==> config.mk <==
export PLATFORM = ihp-sg13g2
export DESIGN_NAME = kernel_convolver
export DESIGN_NICKNAME = d
export VERILOG_FILES = /design/src/rtl/kconv_pkg.sv /design/src/rtl/kconv_divider.sv /design/src/rtl/kernel_convolver.sv
export SDC_FILE = /design/constraint.sdc
export NUM_CORES = 2
export LEC_CHECK = 0
export ABC_CLOCK_PERIOD_IN_PS = 7800
export BUFFER_PORTS_ARGS = -buffer_cell sg13g2_buf_2
export CAP_MARGIN = 20
export CORE_MARGIN = 24
export CORE_UTILIZATION = 60
export CTS_BUF_LIST = sg13g2_buf_8
export DETAILED_ROUTE_END_ITERATION = 8
export GPL_ROUTABILITY_DRIVEN = 0
export GPL_TIMING_DRIVEN = 0
export PLACE_DENSITY = 0.84
export SLEW_MARGIN = 10
export SYNTH_ARGS = -nofsm -noshare
export SYNTH_HDL_FRONTEND = slang
export SYNTH_HIERARCHICAL = 1
export SYNTH_SLANG_ARGS = --single-unit
export TNS_END_PERCENT = 1
==> constraint.sdc <==
create_clock -name clk -period 7.8 [get_ports clk]
set_input_delay 1.17 -clock clk [delete_from_list [all_inputs] [get_ports clk]]
set_output_delay 1.17 -clock clk [all_outputs]
set_load 0.02 [all_outputs]
==> src/rtl/kconv_pkg.sv <==
// Shared types and constants for the kernel convolver: FSM state encoding,
// pixel type, accumulator width and the output saturation helper.
package kconv_pkg;

  typedef enum logic [1:0] {
    ST_IDLE,
    ST_MAC,
    ST_DIV,
    ST_OUT
  } kconv_state_e;

  typedef logic [7:0] pixel_t;

  localparam int unsigned ACC_W     = 32;
  localparam int unsigned DIV_STEPS = 32;

  function automatic pixel_t sat_pixel(input logic [ACC_W-1:0] q);
    return (q > ACC_W'(255)) ? 8'hFF : q[7:0];
  endfunction

endpackage

==> src/rtl/kconv_divider.sv <==
// Unsigned restoring divider: operands captured on start, one quotient bit per
// cycle for DIV_STEPS cycles, done pulses for one cycle with quotient valid.
module kconv_divider
  import kconv_pkg::*;
(
  input  logic             clk,
  input  logic             n_rst,
  input  logic             start,
  input  logic [ACC_W-1:0] dividend,
  input  logic [ACC_W-1:0] divisor,
  output logic             done,
  output logic [ACC_W-1:0] quotient
);

  localparam int unsigned CNT_W = $clog2(DIV_STEPS);

  logic [ACC_W-1:0] rem_q, quo_q, dvs_q;
  logic [ACC_W-1:0] rem_d, quo_d;
  logic [ACC_W:0]   shifted;
  logic [CNT_W-1:0] step_cnt_q;
  logic             active_q, done_q;

  // quo_q doubles as the dividend shift register; quotient bits enter at the LSB
  always_comb begin
    shifted = {rem_q, quo_q[ACC_W-1]};
    rem_d   = shifted[ACC_W-1:0];
    quo_d   = {quo_q[ACC_W-2:0], 1'b0};
    if (shifted >= {1'b0, dvs_q}) begin
      rem_d    = ACC_W'(shifted - {1'b0, dvs_q});
      quo_d[0] = 1'b1;
    end
  end

  always_ff @(posedge clk or negedge n_rst) begin
    if (!n_rst) begin
      rem_q      <= '0;
      quo_q      <= '0;
      dvs_q      <= '0;
      step_cnt_q <= '0;
      active_q   <= 1'b0;
      done_q     <= 1'b0;
    end else begin
      done_q <= 1'b0;
      if (start) begin
        rem_q      <= '0;
        quo_q      <= dividend;
        dvs_q      <= divisor;
        step_cnt_q <= '0;
        active_q   <= 1'b1;
      end else if (active_q) begin
        rem_q      <= rem_d;
        quo_q      <= quo_d;
        step_cnt_q <= step_cnt_q + CNT_W'(1);
        if (step_cnt_q == CNT_W'(DIV_STEPS - 1)) begin
          active_q <= 1'b0;
          done_q   <= 1'b1;
        end
      end
    end
  end

  assign done     = done_q;
  assign quotient = quo_q;

endmodule

==> src/rtl/kernel_convolver.sv <==
// Sequential N x N kernel convolver with normalizing divide and saturation.
// Optional KCONV_ROUND_EN: round-to-nearest by adding sum/2 before dividing.
module kernel_convolver
  import kconv_pkg::*;
#(
  parameter int MAX_KERNAL = 7
) (
  input  logic                                     clk,
  input  logic                                     n_rst,
  input  logic                                     kernel_load,
  input  logic [$clog2(MAX_KERNAL)-1:0]            kernel_size,
  input  logic [MAX_KERNAL-1:0][MAX_KERNAL-1:0][7:0] kernel,
  input  logic [ACC_W-1:0]                         sum,
  input  logic                                     win_valid,
  output logic                                     win_ready,
  input  logic [MAX_KERNAL-1:0][MAX_KERNAL-1:0][7:0] window,
  output logic                                     out_valid,
  input  logic                                     out_ready,
  output logic [7:0]                               out_pixel,
  output logic                                     busy,
  output logic                                     err_zero_sum
);

  localparam int unsigned KSW = $clog2(MAX_KERNAL);
  localparam int unsigned NW  = $clog2(MAX_KERNAL + 1);

  typedef logic [MAX_KERNAL-1:0][MAX_KERNAL-1:0][7:0] kmat_t;

  kconv_state_e state_q, state_d;

  kmat_t            sh_kernel_q, k_q, win_q;
  logic [ACC_W-1:0] sh_sum_q, sum_q, acc_q;
  logic [KSW-1:0]   sh_size_q;
  logic [NW-1:0]    n_q, x_q, y_q, n_last;
  logic [5:0]       div_cnt_q;
  pixel_t           out_pixel_q;
  logic             err_q;

  logic [15:0]      prod;
  logic [ACC_W-1:0] acc_next, dividend, div_quot;
  logic             accept, mac_last, sum_zero, out_fire, div_start, div_done;

  function automatic logic [NW-1:0] clamp_n(input logic [KSW-1:0] s);
    logic [31:0] sw;
    sw = 32'(s);
    if (sw == '0) return NW'(1);
    if (sw > 32'(MAX_KERNAL)) return NW'(MAX_KERNAL);
    return NW'(s);
  endfunction

  assign accept   = win_valid && win_ready;
  assign prod     = k_q[x_q][y_q] * win_q[x_q][y_q];
  assign acc_next = acc_q + ACC_W'(prod);
  assign n_last   = n_q - NW'(1);
  assign mac_last = (x_q == n_last) && (y_q == n_last);
  assign sum_zero = (sum_q == '0);
  assign out_fire = (state_q == ST_DIV) && (state_d == ST_OUT);

  // The final product is folded in combinationally so division starts on the last MAC edge
`ifdef KCONV_ROUND_EN
  assign dividend = acc_next + (sum_q >> 1);
`else
  assign dividend = acc_next;
`endif

  assign div_start = (state_q == ST_MAC) && mac_last && !sum_zero;

  kconv_divider u_div (
    .clk      (clk),
    .n_rst    (n_rst),
    .start    (div_start),
    .dividend (dividend),
    .divisor  (sum_q),
    .done     (div_done),
    .quotient (div_quot)
  );

  always_ff @(posedge clk or negedge n_rst) begin
    if (!n_rst) state_q <= ST_IDLE;
    else        state_q <= state_d;
  end

  // A zero divisor never starts the divider; the DIV cycle count keeps timing identical
  always_comb begin
    state_d = state_q;
    unique case (state_q)
      ST_IDLE: if (win_valid) state_d = ST_MAC;
      ST_MAC:  if (mac_last) state_d = ST_DIV;
      ST_DIV:  if (sum_zero ? (div_cnt_q == 6'(DIV_STEPS)) : div_done) state_d = ST_OUT;
      ST_OUT:  if (out_ready) state_d = ST_IDLE;
      default: state_d = ST_IDLE;
    endcase
  end

  always_comb begin
    win_ready = (state_q == ST_IDLE);
    busy      = (state_q != ST_IDLE);
    out_valid = (state_q == ST_OUT);
  end

  always_ff @(posedge clk or negedge n_rst) begin
    if (!n_rst) begin
      sh_kernel_q <= '0;
      sh_sum_q    <= '0;
      sh_size_q   <= '0;
      k_q         <= '0;
      sum_q       <= '0;
      n_q         <= '0;
      win_q       <= '0;
      acc_q       <= '0;
      x_q         <= '0;
      y_q         <= '0;
      div_cnt_q   <= '0;
      out_pixel_q <= '0;
      err_q       <= 1'b0;
    end else begin
      if (kernel_load) begin
        sh_kernel_q <= kernel;
        sh_sum_q    <= sum;
        sh_size_q   <= kernel_size;
      end

      // A load coinciding with acceptance bypasses the shadow
      if (accept) begin
        k_q   <= kernel_load ? kernel : sh_kernel_q;
        sum_q <= kernel_load ? sum : sh_sum_q;
        n_q   <= clamp_n(kernel_load ? kernel_size : sh_size_q);
        win_q <= window;
        acc_q <= '0;
        x_q   <= '0;
        y_q   <= '0;
      end else if (state_q == ST_MAC) begin
        acc_q <= acc_next;
        if (x_q == n_last) begin
          x_q <= '0;
          y_q <= y_q + NW'(1);
        end else begin
          x_q <= x_q + NW'(1);
        end
      end

      div_cnt_q <= (state_q == ST_DIV) ? div_cnt_q + 6'd1 : '0;

      if (out_fire) out_pixel_q <= sum_zero ? 8'hFF : sat_pixel(div_quot);

      if (out_fire && sum_zero)             err_q <= 1'b1;
      else if (kernel_load && sum != '0)    err_q <= 1'b0;
    end
  end

  assign out_pixel    = out_pixel_q;
  assign err_zero_sum = err_q;

endmodule

Yosys cells after proc, flatten, opt, wreduce, memory -nomap -nowiden
Cells that the tools add are included.
Widths: inputs -> output; s select.
- input port bits: 824
- register bits: 1404
- logic and storage cells: 250
- equal/unequal tests: 8
- muxes and demuxes: 48
- reduce and logical (&&, ||, !) cells: 18
- add/subtract/negate cells: 7
- $mul: 1
- $lt $le $gt $ge: 4
- operators with widths (cell ; count):
    $mux 392 ; 1
    $bmux 56 s3 ; 2
    $mux 32 ; 8
    $mux 56 ; 2
    $bmux 8 s3 ; 2
    $ge 33x32->1 ; 1
    $add 32x16->32 ; 1
    $gt 32x8->1 const B ; 1
    $logic_not 32->1 ; 1
    $mux 8 ; 4
    $reduce_bool 32->1 ; 1
    $sub 32x32->32 ; 1
    $mux 3 ; 9
    $mul 8x8->16 ; 1
    $mux 1 ; 12
    $mux 5 ; 2
    $reduce_bool 2->1 ; 5
    $lt 3x4->1 const B ; 2
    $mux 2 ; 4
    $pmux 2 s4 ; 1
    $logic_and 1x1->1 ; 7
    $add 3x1->3 const B ; 2
    $add 6x1->6 const B ; 1
    $eq 2x2->1 const B ; 3
    other kinds (11) ; 12

Logic depth before layout (Yosys ltp)
- word-level depth: 9
- mapped depth: 37
- mapped depth without buffers: 24

Hierarchy
The synthesis kept the hierarchy.
- by module, submodules not included (module ; instances ; area an instance (um^2) ; seq. area each (um^2) ; cells an instance):
    kernel_convolver ; 1 ; 113374.7 ; 63734.4 ; 4600
    kconv_divider ; 1 ; 11726.3 ; 5045.8 ; 802

Least setup slack after synthesis
OpenSTA, ideal clock, no wires.
- path type: register to register
- start: reg x_q[1]
- end: reg acc_q[31]
- buffers on the path: 10
- required time: 7.681 ns
- cell stages (with the launch flop): 33
- library setup time: 0.119 ns
- arrival: 3.800 ns
- setup slack: 3.881 ns
- cells stage by stage: dfrbpq_1 > buf_16 > buf_16 > buf_16 > buf_16 > buf_16 > mux2_1 > mux4_1 > mux2_1 > a221oi_1 > a21oi_2 > buf_8 > and2_1 > buf_2 > nor3_2 > nor3_1 > nor3_2 > nor2_1 > xnor2_1 > xor2_1 > xor2_1 > buf_4 > nand2_1 > nor4_1 > nor4_2 > a221oi_1 > a22oi_1 > buf_8 > nand3b_1 > buf_8 > nor3_2 > mux2_1 > a21o_1
- longest elaborated chain between the ends: 8
- ends and longest elaborated chain (what ; line ; RTL):
    start, declared ; kernel_convolver.sv:34 ; logic [NW-1:0] n_q, x_q, y_q, n_last;
    start signal, assigned ; kernel_convolver.sv:138 ; x_q <= x_q + NW'(1);
    $bmux 56 s3 ; kernel_convolver.sv:52 ; assign prod = k_q[x_q][y_q] * win_q[x_q][y_q];
    $mux 56 (implied by the code) ; kernel_convolver.sv:52 ;
    $bmux 8 s3 ; kernel_convolver.sv:52 ;
    $mux 8 (implied by the code) ; kernel_convolver.sv:52 ;
    $mul 8x8->16 (*) ; kernel_convolver.sv:52 ;
    $add 32x16->32 (*) ; kernel_convolver.sv:53 ; assign acc_next = acc_q + ACC_W'(prod);
    $mux 32 (*) ; kernel_convolver.sv:132 ; end else if (state_q == ST_MAC) begin
    $mux 32 (*) ; kernel_convolver.sv:124 ; if (accept) begin
    end signal, assigned ; kernel_convolver.sv:133 ; acc_q <= acc_next;
    end, declared ; kernel_convolver.sv:32 ; logic [ACC_W-1:0] sh_sum_q, sum_q, acc_q;
Every way passes the cells marked *; elsewhere a longest branch is shown, timed or not. The select of a mux whose other input is x is not followed.
A chain may end at the register's enable or synchronous reset.

Final worst setup path
- start: reg x_q[1]
- end: reg u_div.quo_q[28], in the netlist u_div/quotient[28]
- longest elaborated chain between the ends: 7
- ends and longest elaborated chain (what ; line ; RTL):
    $bmux 56 s3 ; kernel_convolver.sv:52 ;
    $mux 56 (implied by the code) ; kernel_convolver.sv:52 ;
    $bmux 8 s3 ; kernel_convolver.sv:52 ;
    $mux 8 (implied by the code) ; kernel_convolver.sv:52 ;
    $mul 8x8->16 (*) ; kernel_convolver.sv:52 ;
    $add 32x16->32 (*) ; kernel_convolver.sv:53 ;
    net acc_next[28] ; kernel_convolver.sv:40 ; logic [ACC_W-1:0] acc_next, dividend, div_quot;
    $mux 32 (*) ; kconv_divider.sv:44 ; if (start) begin
    end signal, assigned ; kconv_divider.sv:46 ; quo_q <= dividend;
    end signal, assigned ; kconv_divider.sv:52 ; quo_q <= quo_d;
    end, declared ; kconv_divider.sv:17 ; logic [ACC_W-1:0] rem_q, quo_q, dvs_q;
Mark *: on every way through the listed nets, which the timed path passes. The rest lies on a longest branch. The select of a mux whose other input is x is not followed.

==> results_dict.tcl <==
set metrics [dict create \
    worstSetupStartpoint "x_q[1]" \
    overflow 0 \
    antenna_found_initial 12 \
    critPathSlowestCell "buf_1" \
    synth_area_per_cell_um2 23.2 \
    clk_latency_ns 0.50 \
    cts_hold_buf 0 \
    grtUsageTotal 0.184 \
    cts_inserted_buffers 225 \
    area_growth_pct 13.8 \
    drtPass1Iterations 5 \
    synthesis.nets 6226 \
    synthTopCellsByCount "1441 x mux2_1, 1404 x dfrbpq_1, 264 x buf_1" \
    place_area_um2 137000 \
    max_freq_ghz 0.132 \
    rows 120 \
    syn_inst 5402 \
    place_hpwl_um 311000 \
    path_clk_slew_ns 0.04 \
    hold_viol 0 \
    worstPathRequired_ns 8.15 \
    holdCritPathClass "flop to flop" \
    synth_area_leaders "dfrbpq_1 55%, mux2_1 21%, mux4_1 3.3%, o21ai_1 1.9%, xnor2_1 1.6%" \
    num-fill-cells 8665 \
    grt_pass1_vias 53300 \
    drv_fanout 1 \
    clockBufferDepth 4 \
    cpPeakStageDelay_ns 0.35 \
    io_buffers 834 \
    cts_root_buf "buf_8" \
    layout-drive-gt1-share 0.197 \
    cp-end-kind "flop" \
    worstHoldStart "acc_q[6]" \
    drv_slew 0 \
    nNetsFinal 7833 \
    die_w_um 505 \
    critPathKind "flop to flop" \
    dieArea_um2 255000 \
    drt_iter0_drc 5363 \
    num_vias 54300 \
    dpl_worst_slack_ns -0.919 \
    crit_path_max_fanout 8 \
    netlist_area_um2 125000 \
    slew_headroom 0.645 \
    num_tap_cells 0 \
    finalCriticalPeriod_ns 7.56 \
    ios 836 \
    final_area_um2 142000 \
    crit-reg2reg-launch "x_q[1]" \
    fin_cells 7029 \
    final_util 0.688 \
    crit_top_cell "buf_16" \
    violations "fanout limit" \
    cts_setup_buffers 0 \
    grt_max_degree 17 \
    yosysWarnings 4 \
    die_h_um 505 \
    ant_nets 0 \
    initial_core_util 0.604 \
    htreeDepth 5 \
    cts_tree "built" \
    worstMarginPinSlew_ns 0.890 \
    grt_setup_unrepaired "false" \
    fin_skew_ns 0.0330 \
    ys_seq_elements 1404 \
    setup-violations-final 0 \
    dp_cells 6782 \
    routedWlPerCell_um 54.0 \
    cts.sinks 1404 \
    grt_pass1_wl_um 510000 \
    setup_slack_ns 0.245 \
    max_cap_viol_count 0 \
    yosysMostFrequentCell "mux2_1" \
    synthDistinctLibCells 42 \
    drt-total-wl_um 380000 \
    design.core.area_um2 207000 \
    cp.arrival_ns 7.90 \
    synth_ff_type "dfrbpq_1" \
    finalCritPeriodShare 0.969 \
    yosysTopAreaCellShare 0.550 \
    yosysTopAreaCell "dfrbpq_1" \
    status "complete, but fails checks" \
    start_kind "flop" \
    drc 0 \
    ys_seq_area_frac 0.550 \
    via_per_inst 7.72 \
]
## worst max-delay path, delay by kind of cell (launching register included)
kind	cells	cell delay, ns
buf+inv	20	3.59
simple gates	9	1.28
xor+xnor	7	1.27
compound gates	5	0.70
mux	1	0.28
flops	1	0.23
## metal layers
layer | wire length (um) | vias to the layer above | GRT usage
Metal5 | 4790 | - | 0.00603
Metal4 | 36300 | 290 | 0.0356
Metal3 | 170000 | 3403 | 0.298
Metal2 | 169000 | 26700 | 0.410
Metal1 | - | 23900 | -
## layout make-up
cell class                      count  area [um2]  share of cell area
Antenna cell                        2        10.9           0.0000765
Buffer                            477        6370              0.0448
Clock buffer                      241        5680              0.0399
Clock inverter                      4        21.8            0.000153
Inverter                           84         481             0.00338
Multi-Input combinational cell   3437       49500               0.347
Sequential cell                  1404       68800               0.483
Timing Repair Buffer             1380       11600              0.0812
## path summary, 6_finish.rpt
kind / slack, ns / cells after the start / end
worst max-delay path: 0.24 / 42 / u_div/quotient[28]
worst min-delay path: 0.30 / 2 / acc_q[6]
worst max register to register: 0.24 / 42 / u_div/quotient[28]
worst min register to register: 0.30 / 2 / acc_q[6]
max in group asynchronous: 5.13 / 7 / win_q[48]
min in group asynchronous: 1.45 / 3 / win_q[242]
## repair_timing
item / in CTS / in global routing
gates cloned: 0 / 0
resized for setup: 8 / 13
endpoints found under the setup margin: 42 / 26
## kinds of logic (layout without fill, tap and decap cells)
| group | Yosys count | after routing | synth area share |
|---|---|---|---|
| muxes | 1551 | 1551 | 0.242 |
| AOI/OAI and AO/OA | 684 | 684 | 0.0562 |
| buffers and inverters | 561 | 2186 | 0.0548 |
| other | 0 | 2 | 0 |
| DFF | 1404 | 1404 | 0.550 |
| and+or+nand+nor | 1010 | 1010 | 0.0746 |
| xor gates and xnor gates | 192 | 192 | 0.0223 |
## cell usage in the layout, fill, tap and decap left out, types with 8 or more instances in the layout
| master | netlist | layout |
|---|---|---|
| nor4_2 | 13 | 13 |
| and4_1 | 18 | 18 |
| nand2b_1 | 47 | 47 |
| and2_1 | 65 | 65 |
| dfrbpq_1 | 1404 | 1404 |
| nor4_1 | 66 | 66 |
| a221oi_1 | 63 | 63 |
| inv_1 | 77 | 81 |
| buf_1 | 264 | 789 |
| nor2_1 | 196 | 196 |
| or3_1 | 15 | 15 |
| a21o_1 | 62 | 62 |
| mux4_1 | 109 | 109 |
| a21oi_2 | 15 | 15 |
| nor3_1 | 84 | 84 |
| nand3b_1 | 16 | 16 |
| xnor2_1 | 138 | 138 |
| mux2_1 | 1441 | 1441 |
| buf_4 | 44 | 44 |
| nand2_1 | 207 | 207 |
| nand4_1 | 45 | 45 |
| xor2_1 | 54 | 54 |
| or2_1 | 30 | 30 |
| buf_2 | 61 | 916 |
| nand3_1 | 77 | 77 |
| nor3_2 | 16 | 16 |
| a21oi_1 | 190 | 190 |
| o21ai_1 | 256 | 256 |
| or4_1 | 15 | 15 |
| and3_1 | 22 | 22 |
| buf_16 | 33 | 33 |
| a22oi_1 | 97 | 97 |
| nor2b_1 | 59 | 59 |
| nand2_2 | 8 | 8 |
| buf_8 | 75 | 316 |
## stage by stage
stage | TNS (ns) | hold WS (ns)
after floorplan | 0 | 0.270
after global placement | - | 0.286
after detailed placement | -22.57 | 0.295
after CTS | 0 | 0.302
after global routing | 0 | 0.319
final | 0 | 0.301
## registers in the layout, summed over array words and instances, names as in the netlist
register / cells
sh_kernel_q: 392
u_div/quotient: 32
win_q: 392
x_q: 3
n_q: 3
div_cnt_q: 6
u_div/dvs_q: 32
sum_q: 32
u_div/rem_q: 32
u_div/step_cnt_q: 5
sh_size_q: 3
sh_sum_q: 32
acc_q: 32
state_q: 2
u_div/done: 1
k_q: 392
out_pixel: 8
err_zero_sum: 1
u_div/active_q: 1
y_q: 3
Power is not shown: default switching activity piles up to over one toggle a cycle in this logic, so the estimate is an artifact.
